--- config.mk ---
export PLATFORM = ihp-sg13g2
export DESIGN_NAME = dual_mic_frontend
export DESIGN_NICKNAME = d
export VERILOG_FILES = /design/src/rtl/dual_mic_frontend.sv
export SDC_FILE = /design/constraint.sdc
export NUM_CORES = 1
export LEC_CHECK = 0
export ABC_CLOCK_PERIOD_IN_PS = 4980
export BUFFER_PORTS_ARGS = -buffer_cell sg13g2_buf_2
export CAP_MARGIN = 10
export CELL_PAD_IN_SITES_DETAIL_PLACEMENT = 1
export CELL_PAD_IN_SITES_GLOBAL_PLACEMENT = 2
export CORE_ASPECT_RATIO = 2
export CORE_UTILIZATION = 42
export CTS_CLUSTER_SIZE = 6
export DETAILED_ROUTE_END_ITERATION = 6
export PLACE_DENSITY_LB_ADDON = 0.1
export SYNTH_ARGS = -nofsm -noshare
export SYNTH_HDL_FRONTEND = slang
export SYNTH_SLANG_ARGS = --single-unit
--- constraint.sdc ---
create_clock -name clk -period 4.98 [get_ports clk]
set_input_delay 0.249 -clock clk [delete_from_list [all_inputs] [get_ports clk]]
set_output_delay 0.249 -clock clk [all_outputs]
set_load 0.05 [all_outputs]
--- src/rtl/dual_mic_frontend.sv ---
// Dual-microphone acquisition front end. Boxcar-decimates two offset-binary ADC streams into
// signed samples and strobes them out no more often than every min_gap cycles.
module dual_mic_frontend #(
  parameter int unsigned wordsize   = 8,
  parameter int unsigned adc_width  = 12,
  parameter int unsigned log2_decim = 2,
  parameter int unsigned min_gap    = 40
) (
  input  logic                 clk,
  input  logic                 rst_n,
  input  logic                 enable,
  input  logic                 adc_valid,
  input  logic [adc_width-1:0] adc_main,
  input  logic [adc_width-1:0] adc_sub,
  output logic [wordsize-1:0]  main,
  output logic [wordsize-1:0]  sub,
  output logic                 start_sample,
  output logic                 start,
  output logic                 overrun
);

  localparam int unsigned acc_w   = adc_width + log2_decim;
  localparam int unsigned shift_w = adc_width - wordsize;
  localparam int unsigned cnt_w   = (log2_decim == 0) ? 1 : log2_decim;
  localparam int unsigned gap_w   = $clog2(min_gap);

  localparam logic [cnt_w-1:0] cnt_last = cnt_w'((2 ** log2_decim) - 1);
  localparam logic [gap_w-1:0] gap_max  = gap_w'(min_gap - 1);
  localparam logic signed [acc_w:0] out_max = (acc_w + 1)'((2 ** (wordsize - 1)) - 1);
  localparam logic signed [acc_w:0] out_min = (acc_w + 1)'(-(2 ** (wordsize - 1)));
  localparam logic signed [acc_w:0] round_k = (acc_w + 1)'(2 ** (shift_w - 1));

  typedef enum logic {IDLE, ACCUM} state_e;

  // Offset-binary to two's complement, sign-extended to accumulator width.
  function automatic logic signed [acc_w-1:0] conv(input logic [adc_width-1:0] w);
    logic signed [adc_width-1:0] t;
    t = $signed(w ^ {1'b1, {(adc_width - 1){1'b0}}});
    return acc_w'(t);
  endfunction

  // Average, round to nearest, drop low bits and saturate to the output word.
  function automatic logic [wordsize-1:0] scale(input logic signed [acc_w-1:0] sum);
    logic signed [acc_w-1:0] avg;
    logic signed [acc_w:0]   r;
    logic signed [acc_w:0]   q;
    avg = sum >>> log2_decim;
    r   = (acc_w + 1)'(avg) + round_k;
    q   = r >>> shift_w;
    if (q > out_max)      q = out_max;
    else if (q < out_min) q = out_min;
    return wordsize'(q);
  endfunction

  state_e                  state_q, state_d;
  logic signed [acc_w-1:0] acc_m_q, acc_m_d, acc_s_q, acc_s_d;
  logic [cnt_w-1:0]        cnt_q, cnt_d;
  logic [gap_w-1:0]        gap_q, gap_d;
  logic [wordsize-1:0]     main_q, main_d, sub_q, sub_d;
  logic                    strobe_q, strobe_d;
  logic                    start_q, start_d;
  logic                    overrun_q, overrun_d;
  logic signed [acc_w-1:0] sum_m, sum_s;

  always_comb begin
    state_d   = state_q;
    acc_m_d   = acc_m_q;
    acc_s_d   = acc_s_q;
    cnt_d     = cnt_q;
    main_d    = main_q;
    sub_d     = sub_q;
    strobe_d  = 1'b0;
    start_d   = start_q;
    overrun_d = overrun_q;
    sum_m     = acc_m_q + conv(adc_main);
    sum_s     = acc_s_q + conv(adc_sub);

    case (state_q)
      IDLE: begin
        acc_m_d   = '0;
        acc_s_d   = '0;
        cnt_d     = '0;
        start_d   = 1'b0;
        overrun_d = 1'b0;
        if (enable) state_d = ACCUM;
      end
      ACCUM: begin
        if (!enable) begin
          state_d   = IDLE;
          acc_m_d   = '0;
          acc_s_d   = '0;
          cnt_d     = '0;
          start_d   = 1'b0;
          overrun_d = 1'b0;
        end else if (adc_valid) begin
          if (cnt_q == cnt_last) begin
            acc_m_d = '0;
            acc_s_d = '0;
            cnt_d   = '0;
            // Completion inside the gap window is dropped rather than delayed.
            if (gap_q >= gap_max) begin
              strobe_d = 1'b1;
              start_d  = 1'b1;
              main_d   = scale(sum_m);
              sub_d    = scale(sum_s);
            end else begin
              overrun_d = 1'b1;
            end
          end else begin
            acc_m_d = sum_m;
            acc_s_d = sum_s;
            cnt_d   = cnt_w'(cnt_q + 1'b1);
          end
        end
      end
      default: state_d = IDLE;
    endcase

    if (strobe_d)              gap_d = '0;
    else if (gap_q >= gap_max) gap_d = gap_max;
    else                       gap_d = gap_w'(gap_q + 1'b1);
  end

  always_ff @(posedge clk or negedge rst_n) begin
    if (!rst_n) begin
      state_q   <= IDLE;
      acc_m_q   <= '0;
      acc_s_q   <= '0;
      cnt_q     <= '0;
      gap_q     <= gap_max;
      main_q    <= '0;
      sub_q     <= '0;
      strobe_q  <= 1'b0;
      start_q   <= 1'b0;
      overrun_q <= 1'b0;
    end else begin
      state_q   <= state_d;
      acc_m_q   <= acc_m_d;
      acc_s_q   <= acc_s_d;
      cnt_q     <= cnt_d;
      gap_q     <= gap_d;
      main_q    <= main_d;
      sub_q     <= sub_d;
      strobe_q  <= strobe_d;
      start_q   <= start_d;
      overrun_q <= overrun_d;
    end
  end

  assign main         = main_q;
  assign sub          = sub_q;
  assign start_sample = strobe_q;
  assign start        = start_q;
  assign overrun      = overrun_q;

endmodule

--- ihp-sg13g2_excerpts/config.mk ---
# Excerpt of ihp-sg13g2/config.mk
# The design's config.mk overrides what is set with ?=.
export DONT_USE_CELLS += \
sg13g2_lgcp_1 \
sg13g2_sighold \
sg13g2_slgcp_1 \
sg13g2_dfrbp_2
export MIN_ROUTING_LAYER    ?= Metal2
export MAX_ROUTING_LAYER    ?= Metal5
--- ihp-sg13g2_excerpts/tech.lef ---
# Excerpt of ihp-sg13g2/lef/sg13g2_tech.lef
LAYER Metal1
  TYPE ROUTING ;
  DIRECTION HORIZONTAL ;
  PITCH 0.42 ;
  WIDTH 0.16 ;
END Metal1
LAYER Metal2
  TYPE ROUTING ;
  DIRECTION VERTICAL ;
  PITCH 0.48 ;
  WIDTH 0.20 ;
END Metal2
LAYER Metal3
  TYPE ROUTING ;
  DIRECTION HORIZONTAL ;
  PITCH 0.42 ;
  WIDTH 0.20 ;
END Metal3
LAYER Metal4
  TYPE ROUTING ;
  DIRECTION VERTICAL ;
  PITCH 0.48 ;
  WIDTH 0.20 ;
END Metal4
LAYER Metal5
  TYPE ROUTING ;
  DIRECTION HORIZONTAL ;
  PITCH 0.42 ;
  WIDTH 0.20 ;
END Metal5
# Excerpt of ihp-sg13g2/lef/sg13g2_stdcell.lef
SITE CoreSite
  CLASS CORE ;
  SIZE 0.48 BY 3.78 ;
END CoreSite
--- ihp-sg13g2_excerpts/setRC.tcl ---
# Excerpt of ihp-sg13g2/setRC.tcl
# Resistance in kohm and capacitance in pF, per um of wire. Final timing uses extracted values instead.
set_layer_rc -layer Metal2 -resistance 2.53519E-03 -capacitance 1.69121E-04
set_layer_rc -layer Metal3 -resistance 1.54329E-03 -capacitance 1.82832E-04
set_layer_rc -layer Metal4 -resistance 6.31424E-04 -capacitance 1.66454E-04
set_layer_rc -layer Metal5 -resistance 6.84051E-04 -capacitance 8.57431E-05
set_wire_rc -signal -resistance 2.07259E-03 -capacitance 1.73072E-04
set_wire_rc -clock -resistance 2.48603E-03 -capacitance 1.44812E-04
--- ihp-sg13g2_excerpts/cells.lib ---
/* Parts of the Liberty data used for synthesis and timing (excerpt, values as in the source). It
   holds, for a selection of cell families, the type with the most total area after synthesis of the
   first run. Some cells of the worst setup path after layout of the first run are included. Some of
   that path's arcs have their delay table, in full. Where several tables fit an arc's edges, the
   slowest sets its delay; tables that set no delay on this path are left out. The other tables are
   samples, cut to their first index points. Other cells, attributes and tables are omitted. */
/* ihp-sg13g2/lib/sg13g2_stdcell_typ_1p20V_25C.lib */
library (sg13g2_stdcell_typ_1p20V_25C) {
  delay_model : table_lookup;
  capacitive_load_unit (1,pf);
  leakage_power_unit : "1pW";
  time_unit : "1ns";
  voltage_unit : "1V";
  nom_temperature : 25;
  nom_voltage : 1.2;
  operating_conditions (sg13g2_stdcell_typ_1p20V_25C) {
    process : 1;
    temperature : 25;
    voltage : 1.2;
  }
  lu_table_template (TIMING_DELAY_7x7ds1) {
    variable_1 : input_net_transition;
    variable_2 : total_output_net_capacitance;
  }
  power_lut_template (passive_POWER_7x1ds1) {
    variable_1 : input_transition_time;
  }
  cell (sg13g2_a221oi_1) {
    area : 14.5152;
    pin (Y) {
      direction : "output";
      function : "!((A1*A2)+(B1*B2)+C1)";
      timing () {
        related_pin : "B1";
        timing_sense : negative_unate;
        timing_type : combinational;
        when : "(A1 * !A2 * B2 * !C1)";
        cell_rise (TIMING_DELAY_7x7ds1) {
          index_1 ("0.0186, 0.0966, 0.174, 0.3294, 0.6408, 1.263, 2.5074");
          index_2 ("0.001, 0.0234, 0.039, 0.0648, 0.108, 0.18, 0.3");
          values ( \
            "0.0954356, 0.296232, 0.433787, 0.660945, 1.04095, 1.67418, 2.72955", \
            "0.122105, 0.32595, 0.464102, 0.691878, 1.0722, 1.70558, 2.76193", \
            "0.141586, 0.351917, 0.490416, 0.718543, 1.0994, 1.73289, 2.78956", \
            "0.169938, 0.40228, 0.54362, 0.772564, 1.15366, 1.78748, 2.84372", \
            "0.207464, 0.48954, 0.64349, 0.881386, 1.26593, 1.90095, 2.95675", \
            "0.254606, 0.618826, 0.801697, 1.06937, 1.4767, 2.12261, 3.17955", \
            "0.323366, 0.80188, 1.03714, 1.36095, 1.83484, 2.5348, 3.6255" \
          );
        }
      }
    }
    pin (A1) {
      direction : "input";
      capacitance : 0.00296655;
      rise_capacitance : 0.00294125;
      fall_capacitance : 0.00299185;
    }
    pin (A2) {
      direction : "input";
      capacitance : 0.00300247;
      rise_capacitance : 0.00305076;
      fall_capacitance : 0.00295419;
    }
    pin (B1) {
      direction : "input";
      capacitance : 0.00292453;
      rise_capacitance : 0.00291621;
      fall_capacitance : 0.00293285;
    }
    pin (B2) {
      direction : "input";
      capacitance : 0.00302059;
      rise_capacitance : 0.00308525;
      fall_capacitance : 0.00295594;
    }
    pin (C1) {
      direction : "input";
      capacitance : 0.0028559;
      rise_capacitance : 0.00293337;
      fall_capacitance : 0.00277843;
    }
  }
  cell (sg13g2_and2_1) {
    area : 9.072;
    pin (X) {
      direction : "output";
      function : "(A*B)";
      timing () {
        related_pin : "B";
        timing_sense : positive_unate;
        timing_type : combinational;
        cell_fall (TIMING_DELAY_7x7ds1) {
          index_1 ("0.0186, 0.0966, 0.174, 0.3294, 0.6408, 1.263, 2.5074");
          index_2 ("0.001, 0.0234, 0.039, 0.0648, 0.108, 0.18, 0.3");
          values ( \
            "0.0614448, 0.117965, 0.153018, 0.210706, 0.306659, 0.466508, 0.732921", \
            "0.0973659, 0.155017, 0.190214, 0.247848, 0.344, 0.503835, 0.770086", \
            "0.120862, 0.179861, 0.215178, 0.272913, 0.36892, 0.528953, 0.795142", \
            "0.154212, 0.216689, 0.252002, 0.309939, 0.406068, 0.566132, 0.832455", \
            "0.199945, 0.269128, 0.304506, 0.362277, 0.458214, 0.618285, 0.88465", \
            "0.256306, 0.336777, 0.373573, 0.431159, 0.526749, 0.68673, 0.952606", \
            "0.325908, 0.424188, 0.463893, 0.524454, 0.62005, 0.77953, 1.04597" \
          );
        }
      }
    }
    pin (A) {
      direction : "input";
      capacitance : 0.00254256;
      rise_capacitance : 0.00254437;
      fall_capacitance : 0.00254074;
    }
    pin (B) {
      direction : "input";
      capacitance : 0.00253612;
      rise_capacitance : 0.0025895;
      fall_capacitance : 0.00248274;
    }
  }
  cell (sg13g2_dfrbpq_1) {
    area : 48.9888;
    cell_leakage_power : 510.516;
    pin (Q) {
      direction : "output";
      function : "IQ";
    }
    pin (CLK) {
      direction : "input";
      capacitance : 0.00276968;
      rise_capacitance : 0.00296935;
      fall_capacitance : 0.00253673;
      internal_power () {
        rise_power (passive_POWER_7x1ds1) {
          index_1 ("0.0186, 0.0966, 0.174");
          values ( \
            "0.0110468, 0.0106605, 0.0106869" \
          );
        }
      }
    }
    pin (D) {
      direction : "input";
      capacitance : 0.00141962;
      rise_capacitance : 0.00140953;
      fall_capacitance : 0.00142972;
    }
    pin (RESET_B) {
      direction : "input";
      capacitance : 0.00508666;
      rise_capacitance : 0.00509659;
      fall_capacitance : 0.00507838;
    }
    ff (IQ,IQN) {
      clear : "RESET_B'";
      clocked_on : "CLK";
      next_state : "D";
    }
  }
  cell (sg13g2_mux2_1) {
    area : 18.144;
    pin (X) {
      direction : "output";
      function : "(!S*A0)+(S*A1)";
      timing () {
        related_pin : "S";
        timing_sense : negative_unate;
        timing_type : combinational;
        when : "(A0 * !A1)";
        cell_fall (TIMING_DELAY_7x7ds1) {
          index_1 ("0.0186, 0.0966, 0.174, 0.3294, 0.6408, 1.263, 2.5074");
          index_2 ("0.001, 0.0234, 0.039, 0.0648, 0.108, 0.18, 0.3");
          values ( \
            "0.138607, 0.204684, 0.240811, 0.299048, 0.395457, 0.555442, 0.821987", \
            "0.171992, 0.237997, 0.274246, 0.332492, 0.428918, 0.58914, 0.855724", \
            "0.193266, 0.259153, 0.295551, 0.353757, 0.450214, 0.610351, 0.876965", \
            "0.223782, 0.289763, 0.326061, 0.384371, 0.480781, 0.640974, 0.90745", \
            "0.268417, 0.334422, 0.370815, 0.429111, 0.525507, 0.685743, 0.952196", \
            "0.330238, 0.396961, 0.433315, 0.491585, 0.588106, 0.748273, 1.01484", \
            "0.412935, 0.481315, 0.517845, 0.576458, 0.672935, 0.833431, 1.0999" \
          );
        }
      }
    }
    pin (A0) {
      direction : "input";
      capacitance : 0.00278055;
      rise_capacitance : 0.00282301;
      fall_capacitance : 0.00273808;
    }
    pin (A1) {
      direction : "input";
      capacitance : 0.00288461;
      rise_capacitance : 0.0029269;
      fall_capacitance : 0.00284232;
    }
    pin (S) {
      direction : "input";
      capacitance : 0.00505031;
      rise_capacitance : 0.00509659;
      fall_capacitance : 0.00500403;
    }
  }
  cell (sg13g2_o21ai_1) {
    area : 9.072;
    cell_leakage_power : 126.64;
    pin (Y) {
      direction : "output";
      function : "!((A1+A2)*B1)";
    }
    pin (A1) {
      direction : "input";
      capacitance : 0.00337155;
      rise_capacitance : 0.00346418;
      fall_capacitance : 0.00327892;
    }
    pin (A2) {
      direction : "input";
      capacitance : 0.0033406;
      rise_capacitance : 0.00352754;
      fall_capacitance : 0.00315366;
    }
    pin (B1) {
      direction : "input";
      capacitance : 0.00320963;
      rise_capacitance : 0.00329962;
      fall_capacitance : 0.00311964;
    }
  }
  cell (sg13g2_xnor2_1) {
    area : 14.5152;
    cell_leakage_power : 194.767;
    pin (Y) {
      direction : "output";
      function : "!(A^B)";
    }
    pin (A) {
      direction : "input";
      capacitance : 0.00562179;
      rise_capacitance : 0.00565498;
      fall_capacitance : 0.0055886;
    }
    pin (B) {
      direction : "input";
      capacitance : 0.00508831;
      rise_capacitance : 0.00510961;
      fall_capacitance : 0.00506701;
    }
  }
}
-- Cells and area after synthesis of the first run, for the excerpt's cell types
- instances and area (cell type ; count ; area of all instances (um^2)):
    dfrbpq_1 ; 56 ; 2743.4
    xnor2_1 ; 39 ; 566.1
    o21ai_1 ; 60 ; 544.3
    a221oi_1 ; 14 ; 203.2
    and2_1 ; 17 ; 154.2
    mux2_1 ; 7 ; 127.0
    other types (27) ; 397 ; 3718.8
    all cells ; 590 ; 8057.1

-- Worst setup path after layout of the first run, arc by arc
Loads are pin plus wire capacitance. Wire resistance can move a delay away from a plain table lookup.
- path type: reg-to-reg
- clock arrival at the launching flip-flop: 0.1810 ns
- arcs (cell type ; pins ; edges ; input wire delay (ns) ; input slew (ns) ; fanout ; load (pF) ; cell delay (ns)):
    dfrbpq_1 ; CLK to Q ; rise to fall ; 0.0000 ; 0.0332 ; 6 ; 0.0250 ; 0.2195
    a22oi_1 ; A2 to Y ; fall to rise ; 0.0003 ; 0.0824 ; 2 ; 0.0091 ; 0.1341
    nand4_1 ; D to Y ; rise to fall ; 0.0001 ; 0.1136 ; 3 ; 0.0109 ; 0.1934
    and2_1 ; B to X ; fall to fall ; 0.0000 ; 0.1521 ; 5 ; 0.0302 ; 0.1878
    a221oi_1 ; B1 to Y ; fall to rise ; 0.0008 ; 0.1007 ; 5 ; 0.0293 ; 0.3796
    mux2_1 ; S to X ; rise to fall ; 0.0004 ; 0.4167 ; 1 ; 0.0043 ; 0.2461
    a221oi_1 ; A2 to Y ; fall to rise ; 0.0000 ; 0.0398 ; 3 ; 0.0140 ; 0.2431
    nor2b_1 ; B_N to Y ; rise to rise ; 0.0002 ; 0.2374 ; 8 ; 0.0406 ; 0.3705
    mux2_1 ; S to X ; rise to fall ; 0.0010 ; 0.3489 ; 1 ; 0.0061 ; 0.2417
    a221oi_1 ; A2 to Y ; fall to rise ; 0.0001 ; 0.0428 ; 1 ; 0.0042 ; 0.1562
    a21o_1 ; A1 to X ; rise to rise ; 0.0000 ; 0.1213 ; 1 ; 0.0020 ; 0.1280
- arrival time: 2.6841 ns
- data required time: 5.0468 ns
- setup slack: 2.3627 ns

==> out/qor.csv, run 1 <==
metric;value;unit
hp-class;in2reg;
holdBufCountCts;0;
gr-total-overflow;0;
fin_nets;662;
fin_setup_tns;0;ps
drc;0;
syn_area;8060;sq um
drt-total-wl;18000;um
avgSynthCellArea;13.7;sq um
cts_buffer_depth;2;
vias;4207;
ant_nets;0;
synth_warnings;1;
path_clk_slew;30;ps
nWellTaps;0;
setup_viol;0;
vias_per_cell;6.66;
p_leak;614;nW
num_rows;51;
slew_headroom;83.4;%
hold_viol;0;
cts_made_buffers;9;
die-area;30700;sq um
syn_to_final_growth;5.49;%
ir_worst_vdd;0.000769;V
nFillCells;1388;
cp_max_fo;8;
antenna_found_initial;0;
n_antenna_cell;0;
arrival;2680;ps
pre_cts_ws;2270;ps
port-buffer-count;46;
max_freq;382;MHz
h-tree-depth;3;
cap_violations;0;
period_needed;2620;ps
ys_types;33;
dp_hpwl;14800;um
clock_latency;180;ps
status;complete, no violations;
cts_setup_buffers;0;
cp_common_cell;a221oi_1;
grt_pass1_vias;4285;
grt_pass1_wl;28800;um
crit_type;reg2reg;
critPathLaunchType;flip-flop;
crit_chain;a22oi_1 -> nand4_1 -> and2_1 -> a221oi_1 -> mux2_1 -> a221oi_1 -> nor2b_1 -> mux2_1 -> a221oi_1 -> a21o_1;
first_iter_violations;309;
synth_nets;618;
dr.pass1.iters;4;
clock-sinks;56;
worst_slack;2360;ps
grt_start_max_net_pins;9;
wl_per_cell;28.6;um
gp_congestion;0.488;
maxSlewViolCount;0;
synth-seq-area-share;34.0;%
drv_fanout;0;
max_stage_delay;380;ps
layout-drive-gt1-share;9.97;%
cts_tree;built;
crit_required;5050;ps
syn_inst;590;
tightest_slew;417;ps
start_util;42.9;%
core_area;18800;sq um
root_buffer;buf_8;
endpoint_kind;flip-flop;
die_y;231;um
fin_skew;5.51;ps
grt_usage;8.25;%
rsz0062_at_grt;no;
finalCritPeriodShare;52.6;%
synth-seq-cells;56;
postCtsResizedCells;0;
power.density;125;nW/um^2
cp_slowest_cell;a221oi_1;
ioPinCount;47;
die_x;133;um
==> state kept, by name, indices dropped and copies added, names as in the netlist <==
| name | cells |
|---|---|
| overrun | 1 |
| cnt_q | 2 |
| acc_s_q | 14 |
| start_sample | 1 |
| acc_m_q | 14 |
| gap_q | 6 |
| state_q | 1 |
| sub | 8 |
| main | 8 |
| start | 1 |
==> cells in the final DEF (no fill, tap or decap), drive strengths merged <==
cell type and instances:
a21o 25, a21oi 32, a221oi 14, a22oi 18, and2 17, and3 10, and4 1, buf 91
dfrbpq 56, inv 23, mux2 7, nand2 62, nand2b 22, nand3 21, nand3b 8, nand4 11
nor2 41, nor2b 16, nor3 15, nor4 10, o21ai 60, or2 9, or3 6, or4 3
xnor2 39, xor2 15
==> report_power, final <==
group | switching, mW | internal [mW] | total, mW
Clock | 0.111 | 0.133 | 0.244
Combinational | 0.0993 | 0.0687 | 0.168
Sequential | 0.0150 | 0.638 | 0.653
==> cell type report <==
type	instances	area [sq um]	area share, %
repair buffers	82	679	7.98
inverters	23	125	1.47
clock buffers	9	212	2.50
multi-input cells	462	4740	55.8
flip-flops and latches	56	2740	32.3
==> critical path: cells and delay by family, from the launching register on <==
kind | cells | cell delay [ps]
AOI/OAI and AO/OA | 5 | 1040
DFF | 1 | 220
and+or+nand+nor | 3 | 750
muxes | 2 | 490
==> Yosys cell counts <==
| library cell | count | area [sq um] |
|---|---|---|
| dfrbpq_1 | 56 | 2740 |
| nor2b_1 | 16 | 145 |
| a21oi_1 | 32 | 290 |
| nand4_1 | 11 | 120 |
| a22oi_1 | 18 | 195 |
| and2_1 | 17 | 154 |
| nor3_2 | 1 | 16.3 |
| nand3b_1 | 8 | 102 |
| buf_8 | 2 | 47.2 |
| nand3_1 | 21 | 191 |
| mux2_1 | 7 | 127 |
| xor2_1 | 15 | 218 |
| or2_1 | 5 | 45.4 |
| buf_1 | 35 | 254 |
| nor3_1 | 14 | 127 |
| and4_1 | 1 | 14.5 |
| buf_2 | 5 | 45.4 |
| nand2_1 | 62 | 450 |
| or4_1 | 3 | 43.5 |
| xnor2_1 | 39 | 566 |
| or2_2 | 4 | 43.5 |
| nand2b_1 | 22 | 200 |
| a21o_1 | 25 | 318 |
| o21ai_1 | 60 | 544 |
| nor2_2 | 2 | 21.8 |
| or3_1 | 6 | 76.2 |
| nor2_1 | 39 | 283 |
| nor4_2 | 1 | 21.8 |
| nor4_1 | 9 | 98.0 |
| buf_4 | 7 | 102 |
| a221oi_1 | 14 | 203 |
| and3_1 | 10 | 127 |
| inv_1 | 23 | 125 |
==> final timing paths <==
path                             from         end  slack [ps]  cells after the start
max reg2reg                acc_s_q[2]      sub[6]        2360                     10
min                            enable     state_q         180                      1
max in group asynchronous       rst_n       start        3550                      6
min reg2reg                   main[5]     main[5]         300                      2
max                        acc_s_q[2]      sub[6]        2360                     10
min in group asynchronous       rst_n  acc_s_q[3]         270                      1
==> metrics by stage <==
stage / util, % / area (sq um) / power [mW] / instances / hold WS, ps
2_1_floorplan: - / 8060 / 0.778 / 590 / 275
3_3_place_gp: 44.1 / 8290 / 0.821 / 623 / 277
3_5_place_dp: 44.1 / 8290 / 0.827 / 623 / 288
4_1_cts: 45.3 / 8500 / 1.07 / 632 / 167
5_1_grt: 45.3 / 8500 / 1.11 / 632 / 157
6_report: 45.3 / 8500 / 1.07 / 632 / 176
==> cells by family after synthesis <==
group / count (synthesis) / share of synthesized area (%)
compound gates: 149 / 19.2
xor+xnor: 54 / 9.73
buf+inv: 72 / 7.12
flops: 56 / 34.0
mux: 7 / 1.58
simple gates: 252 / 28.3
==> metal layers <==
layer / wire length, um / global-route usage (%) / part of all wire, % / vias to the layer above
Metal1: - / - / - / 2170
Metal3: 6490 / 10.2 / 36 / 73
Metal2: 11100 / 24.4 / 62 / 1964
Metal4: 417 / 0 / 2.3 / 0
Metal5: 0 / 0 / 0 / -
Power figures use the tool's default switching activity.
==> inputs of run 2 (changes only) <==
Settings changed: ABC_AREA set to 1, ABC_CLOCK_PERIOD_IN_PS 4980 to 2300, CORE_UTILIZATION 42 to 33.
Clock period 4.98 ns to 2.3 ns, I/O delays scaled along.
==> run 2 against run 1 <==
Net effect: register-to-register slack worse by 2100 ps; critical path depth rose by 13; die area fell by 0.60%; sequential share of layout area is 6.9 points higher; synthesized cell count shrank 23%; count of clock-buffer cells in the layout unchanged; sequential cell count unchanged; worst hold slack got worse by 140 ps.
==> out/qor.csv, run 2 <==
metric;value;unit;change
rr_worst_depth;23;;+13
dr.pass1.iters;4;;unchanged
h-tree-depth;3;;unchanged
holdPathStages;1;;unchanged
min-delay-start;enable;;
power.density;334;nW/um^2;+170%
max_stage_delay;190;ps;-190 ps
path_clk_slew;30;ps;about the same
drc;0;;unchanged
dpl_cell_area;6760;sq um;-18%
highest_layer;Metal5;;
postCtsResizedCells;0;;unchanged
crit_family;simple AND/OR/NAND/NOR gates;;
rrSetupSlack;240;ps;-2120 ps
crit_type;reg2reg;;
layoutNonFillerInstCount;519;;-18%
grt_usage;6.15;%;-2.1 points
finalCritPeriodShare;89.6;%;+37 points
grt_start_max_net_pins;9;;unchanged
yosys_most_used_dff;dfrbpq_1;;
ant_nets;0;;unchanged
port-buffer-count;46;;unchanged
nWellTaps;0;;unchanged
core_area;18700;sq um;-0.49%
avgSynthCellArea;13.8;sq um;+1.3%
synth_top_area_cell;dfrbpq_1;;
clock_latency;180;ps;about the same
arrival;2120;ps;-560 ps
yosysTopAreaCellShare;43.7;%;+9.6 points
cp_common_cell;nand2_2;;
top_regs;acc_m_q: 14 flops, acc_s_q: 14 flops;;
die_x;133;um;-0.28%
worst_slack;240;ps;-2120 ps
yosys-top-cells-area;dfrbpq_1 (44%), nand2_1 (13%), nand2_2 (6.1%), o21ai_1 (5.3%), nor2_1 (4.6%);;
hold_viol;0;;unchanged
first_iter_violations;89;;-71%
gp_congestion;0.511;;+4.7%
hp-class;in2reg;;
period_needed;2060;ps;-557 ps
clock-sinks;56;;unchanged
syn_inst;454;;-23%
p_leak;708;nW;+15%
fin_nets;549;;-17%
finalPower;2.34;mW;+120%
drt-metal2-wl;7810;um;-30%
cts_buffer_depth;2;;unchanged
die-area;30500;sq um;-0.60%
gr-total-overflow;0;;unchanged
maxSlewViolCount;0;;unchanged
final_common_cell;nand2_1;;
cap_violations;0;;unchanged
cp_max_fo;6;;-2
syn_to_final_growth;11.4;%;
ioPinCount;47;;unchanged
grt_pass1_wl;20600;um;-28%
crit_cells;23;;+13
dp_hpwl;10600;um;-28%
vias_per_cell;5.56;;-17%
n_antenna_cell;0;;unchanged
grt_pass1_vias;3071;;-28%
timing.rr.start;acc_m_q[0];;
whs;36.9;ps;-139 ps
syn_area;6280;sq um;-22%
synth-seq-area-share;43.7;%;+9.6 points
root_buffer;buf_8;;
synth_nets;482;;-22%
drv_fanout;0;;unchanged
cts_made_buffers;9;;unchanged
mostFrequentLayoutCells;nand2_1 (110), dfrbpq_1 (56), buf_2 (48);;
cts_tree;built;;
max_freq;485;MHz;+27%
endpoint_kind;flip-flop;;
pre_cts_ws;172;ps;-2100 ps
synthTopCellsByCount;nand2_1 (110), dfrbpq_1 (56), nor2_1 (40), inv_1 (39), o21ai_1 (37);;
design_area;7000;sq um;-18%
endpoint;main[3];;
ir_worst_vdd;0.00333;V;+330%
critPathBufInv;1;;+1
setup_viol;0;;unchanged
layout-drive-gt1-share;24.9;%;+15 points
start_util;33.6;%;-9.3 points
wl_metal3;5050;um;-22%
vias;2884;;-31%
startpoint;acc_m_q[0];;
rr_endpoint;main[3];;
num_rows;51;;unchanged
crit_required;2360;ps;-2690 ps
ys_types;26;;-21%
crit_chain;nand2_2 -> o21ai_1 -> nand2_2 -> nand2_2 -> nand2_2 -> nand2_2 -> nand2_2 -> nand2_2 -> nand3_1 -> nand2_2 -> nand2_2 -> nand2_2 -> nand2_2 -> nand2_2 -> nand3_1 -> nand2_1 -> nand3_1 -> nand2_2 -> nand2_2 -> nor2_2 -> buf_8 -> nor2b_2 -> nor2_2;;
antenna_found_initial;0;;unchanged
slew_headroom;88.9;%;+5.5 points
die_y;230;um;-0.32%
fin_skew;3.47;ps;-2.04 ps
wl_per_cell;25.1;um;-12%
tightest_slew;279;ps;-138 ps
synth-seq-cells;56;;unchanged
drt-total-wl;13000;um;-28%
yosysMostFrequentCell;nand2_1;;
cp_slowest_cell;dfrbpq_1;;
dp.cells;509;;-18%
synth_warnings;1;;unchanged
wl_metal4;150;um;-64%
status;complete, no violations;;
critPathLaunchType;flip-flop;;
[run 2: cell types whose count changed in the layout (fill, tap and decap cells not counted), moves of 15 or more]
cell     previous run  this run
nand2_1            62       110
nand2_2             0        35
xnor2_1            39        15
o21ai_1            60        37
a21o_1             25         4
buf_1              36        15
and2_1             17         0
a22oi_1            18         2
inv_1              23        39
a21oi_1            32        17
[run 2: worst min-delay path by stage]
stage | end | slack [ps]
2_1_floorplan | state_q | 150
3_5_place_dp | state_q | 220
5_1_grt | state_q | 20
6_report | state_q | 40
4_1_cts | state_q | 20
3_3_place_gp | state_q | 220
[run 2: cell type report]
class | count | area, sq um
Sequential cell | 56 | 2740
Multi-Input combinational cell | 347 | 3230
Fill cell | 1415 | 11700
Inverter | 43 | 241
Timing Repair Buffer | 64 | 568
Clock buffer | 9 | 212
[run 2: per-layer routing]
metal	track usage, %	up-vias
Metal1	-	1603
Metal2	17.3	1267
Metal3	8.43	12
Metal4	0	2
Metal5	0	-
[run 2: per-stage QoR]
stage | setup TNS, ps | util, %
2_1_floorplan | 0 | -
3_3_place_gp | 0 | 36.2
3_5_place_dp | 0 | 36.2
4_1_cts | 0 | 37.3
5_1_grt | -18.3 | 37.4
6_report | 0 | 37.4
[run 2: logic make-up (layout without fill, tap and decap cells)]
| group | count (synthesis) | count (layout) | synth area share [%] |
|---|---|---|---|
| XOR/XNOR | 31 | 31 | 7.16 |
| AND/OR/NAND/NOR | 250 | 250 | 34.0 |
| flip-flops | 56 | 56 | 43.7 |
| buffers and inverters | 51 | 116 | 4.88 |
| AO/OA/AOI/OAI | 66 | 66 | 10.3 |
[run 2: what timing repair did]
item / 4_1_cts / 5_1_grt
hold buffers: 0 / 0
endpoints found under the setup margin: 0 / 6
setup buffers: 0 / 1
[run 2: where the power goes]
| group | internal, mW | switching, mW |
|---|---|---|
| sequential | 1.43 | 0.0309 |
| clock | 0.289 | 0.242 |
| combinational | 0.134 | 0.218 |
| total | 1.85 | 0.491 |
==> inputs of run 3 (changes only) <==
Settings changed: CORE_UTILIZATION 33 to 34, CTS_BUF_LIST set to sg13g2_buf_4 sg13g2_buf_8.
==> run 3 against run 2 <==
Net effect: via count increased by 2.1%; first-iteration DRC count fell by 21%; count of clock-buffer cells in the layout unchanged; die area shrank 2.3%; total power is 0.13% higher; final cell count rose by 0.77%; clock skew grew 0.79 ps; highest routed layer unchanged.
==> out/qor.csv, run 3 (synthesized netlist as in run 2, its figures left out) <==
metric;value;unit;change
max_freq;489;MHz;+0.77%
antenna_found_initial;0;;unchanged
utilization;38.9;%;+1.5 points
mostFrequentLayoutCells;nand2_1 (110), dfrbpq_1 (56), buf_2 (46);;
holdPathStages;1;;unchanged
final_common_cell;nand2_1;;
critPathLaunchType;flip-flop;;
layout-drive-gt1-share;24.3;%;-0.57 points
ant_nets;0;;unchanged
start_util;34.8;%;+1.2 points
gp_congestion;0.492;;-3.7%
dr.pass1.iters;4;;unchanged
rsz0062_at_grt;no;;
clock_latency;180;ps;about the same
drt-metal2-wl;7830;um;+0.20%
p_leak;663;nW;-6.4%
drt-total-wl;13000;um;about the same
max_stage_delay;190;ps;about the same
cap_violations;0;;unchanged
dp_hpwl;10600;um;about the same
die-area;29800;sq um;-2.3%
n_antenna_cell;0;;unchanged
wl_metal3;5080;um;+0.73%
grt_pass1_wl;21000;um;+1.7%
period_needed;2040;ps;-15.7 ps
die_x;131;um;-1.1%
cts_tree;built;;
rr_endpoint;main[0];;
highest_layer;Metal5;;
nFillCells;1382;;-2.3%
status;complete, no violations;;
endpoint_kind;flip-flop;;
fin_setup_tns;0;ps;unchanged
crit_required;2360;ps;about the same
drv_fanout;0;;unchanged
rr_worst_depth;23;;unchanged
cp_slowest_cell;dfrbpq_1;;
root_buffer;buf_8;;
finalCritPeriodShare;88.9;%;-0.68 points
die_y;227;um;-1.3%
fin_skew;4.27;ps;+0.794 ps
crit_type;reg2reg;;
cts_buffer_depth;2;;unchanged
grt_usage;6.39;%;+0.24 points
vias_per_cell;5.63;;+1.4%
tightest_slew;339;ps;+59.9 ps
first_iter_violations;70;;-21%
drc;0;;unchanged
fin_nets;553;;+0.73%
setup_viol;0;;unchanged
wl_per_cell;24.9;um;-0.82%
grt_start_max_net_pins;9;;unchanged
timing.rr.start;acc_m_q[0];;
clock-sinks;56;;unchanged
ioPinCount;47;;unchanged
wl_metal4;60;um;-60%
hold_viol;0;;unchanged
core_area;18100;sq um;-3.4%
nWellTaps;0;;unchanged
top_regs;acc_m_q: 14 flops, acc_s_q: 14 flops;;
ir_worst_vdd;0.00314;V;-5.8%
cp_common_cell;nand2_2;;
arrival;2110;ps;about the same
maxSlewViolCount;0;;unchanged
port-buffer-count;46;;unchanged
min-delay-start;enable;;
num_rows;50;;-2.0%
holdBufCountCts;0;;unchanged
grt_pass1_vias;3220;;+4.9%
vias;2946;;+2.1%
slew_headroom;86.5;%;-2.4 points
cp_max_fo;6;;unchanged
cts_made_buffers;9;;unchanged
rrSetupSlack;260;ps;+20 ps
path_clk_slew;30;ps;about the same
hp-class;in2reg;;
power.density;334;nW/um^2;-0.23%
worstHoldEndpoint;state_q;;
h-tree-depth;3;;unchanged
syn_to_final_growth;11.8;%;
crit_chain;nand2_2 -> o21ai_1 -> nand2_2 -> nand2_2 -> nand2_2 -> nand2_2 -> nand2_2 -> nand2_2 -> nand3_1 -> nand2_2 -> xor2_1 -> nor2_2 -> nand2_2 -> nor2_2 -> inv_2 -> nor2_2 -> nand2_2 -> inv_2 -> nand2_2 -> nor2_2 -> buf_8 -> nor2b_2 -> nor2_2;;
gr-total-overflow;0;;unchanged
[run 3: metrics by stage]
step	area (sq um)	hold WS (ps)	instances	power [mW]	setup slack (ps)
floorplan	6280	147	454	1.72	519
CTS	7000	26.0	522	2.37	170
global route	7020	16.6	523	2.44	13.8
finish	7020	34.2	523	2.34	255
global placement	6790	223	513	1.82	234
detailed placement	6790	221	513	1.83	195
[run 3: metal layers]
layer	vias up	track usage (%)
Metal1	1611	-
Metal4	3	0
Metal3	16	8.82
Metal5	-	0
Metal2	1316	18.0
[run 3: power breakdown]
part	internal (mW)	switching [mW]
combinational	0.135	0.221
sequential	1.43	0.0325
clock	0.288	0.240
[run 3: cell type report]
type / instances / area (sq um) / area share, %
clock buffer: 9 / 212 / 3.02
sequential: 56 / 2740 / 39.1
inverter: 43 / 241 / 3.44
multi-input combinational: 347 / 3230 / 46.0
timing repair buffer: 68 / 593 / 8.45
[run 3: critical path: cells and delay by family, from the launching register on]
family	cells	cell delay, ps
compound gates	1	160
buf+inv	3	180
simple gates	18	1240
flops	1	190
xor+xnor	1	140
[run 3: how the worst max path moves through the flow]
| stage | start | endpoint | slack (ps) | depth (start not counted) |
|---|---|---|---|---|
| after floorplan | acc_m_q[0] | main[5] | 520 | 22 |
| after global placement | acc_m_q[0] | main[5] | 230 | 22 |
| after detailed placement | acc_m_q[0] | main[2] | 200 | 22 |
| after CTS | acc_m_q[0] | main[2] | 170 | 22 |
| after global routing | acc_m_q[0] | main[4] | 10 | 23 |
| final | acc_m_q[0] | main[0] | 260 | 23 |
[run 3: timing repair]
item / 4_1_cts / 5_1_grt
setup buffers: 0 / 1
resized for setup: 0 / 0
endpoints found under the setup margin: 0 / 6
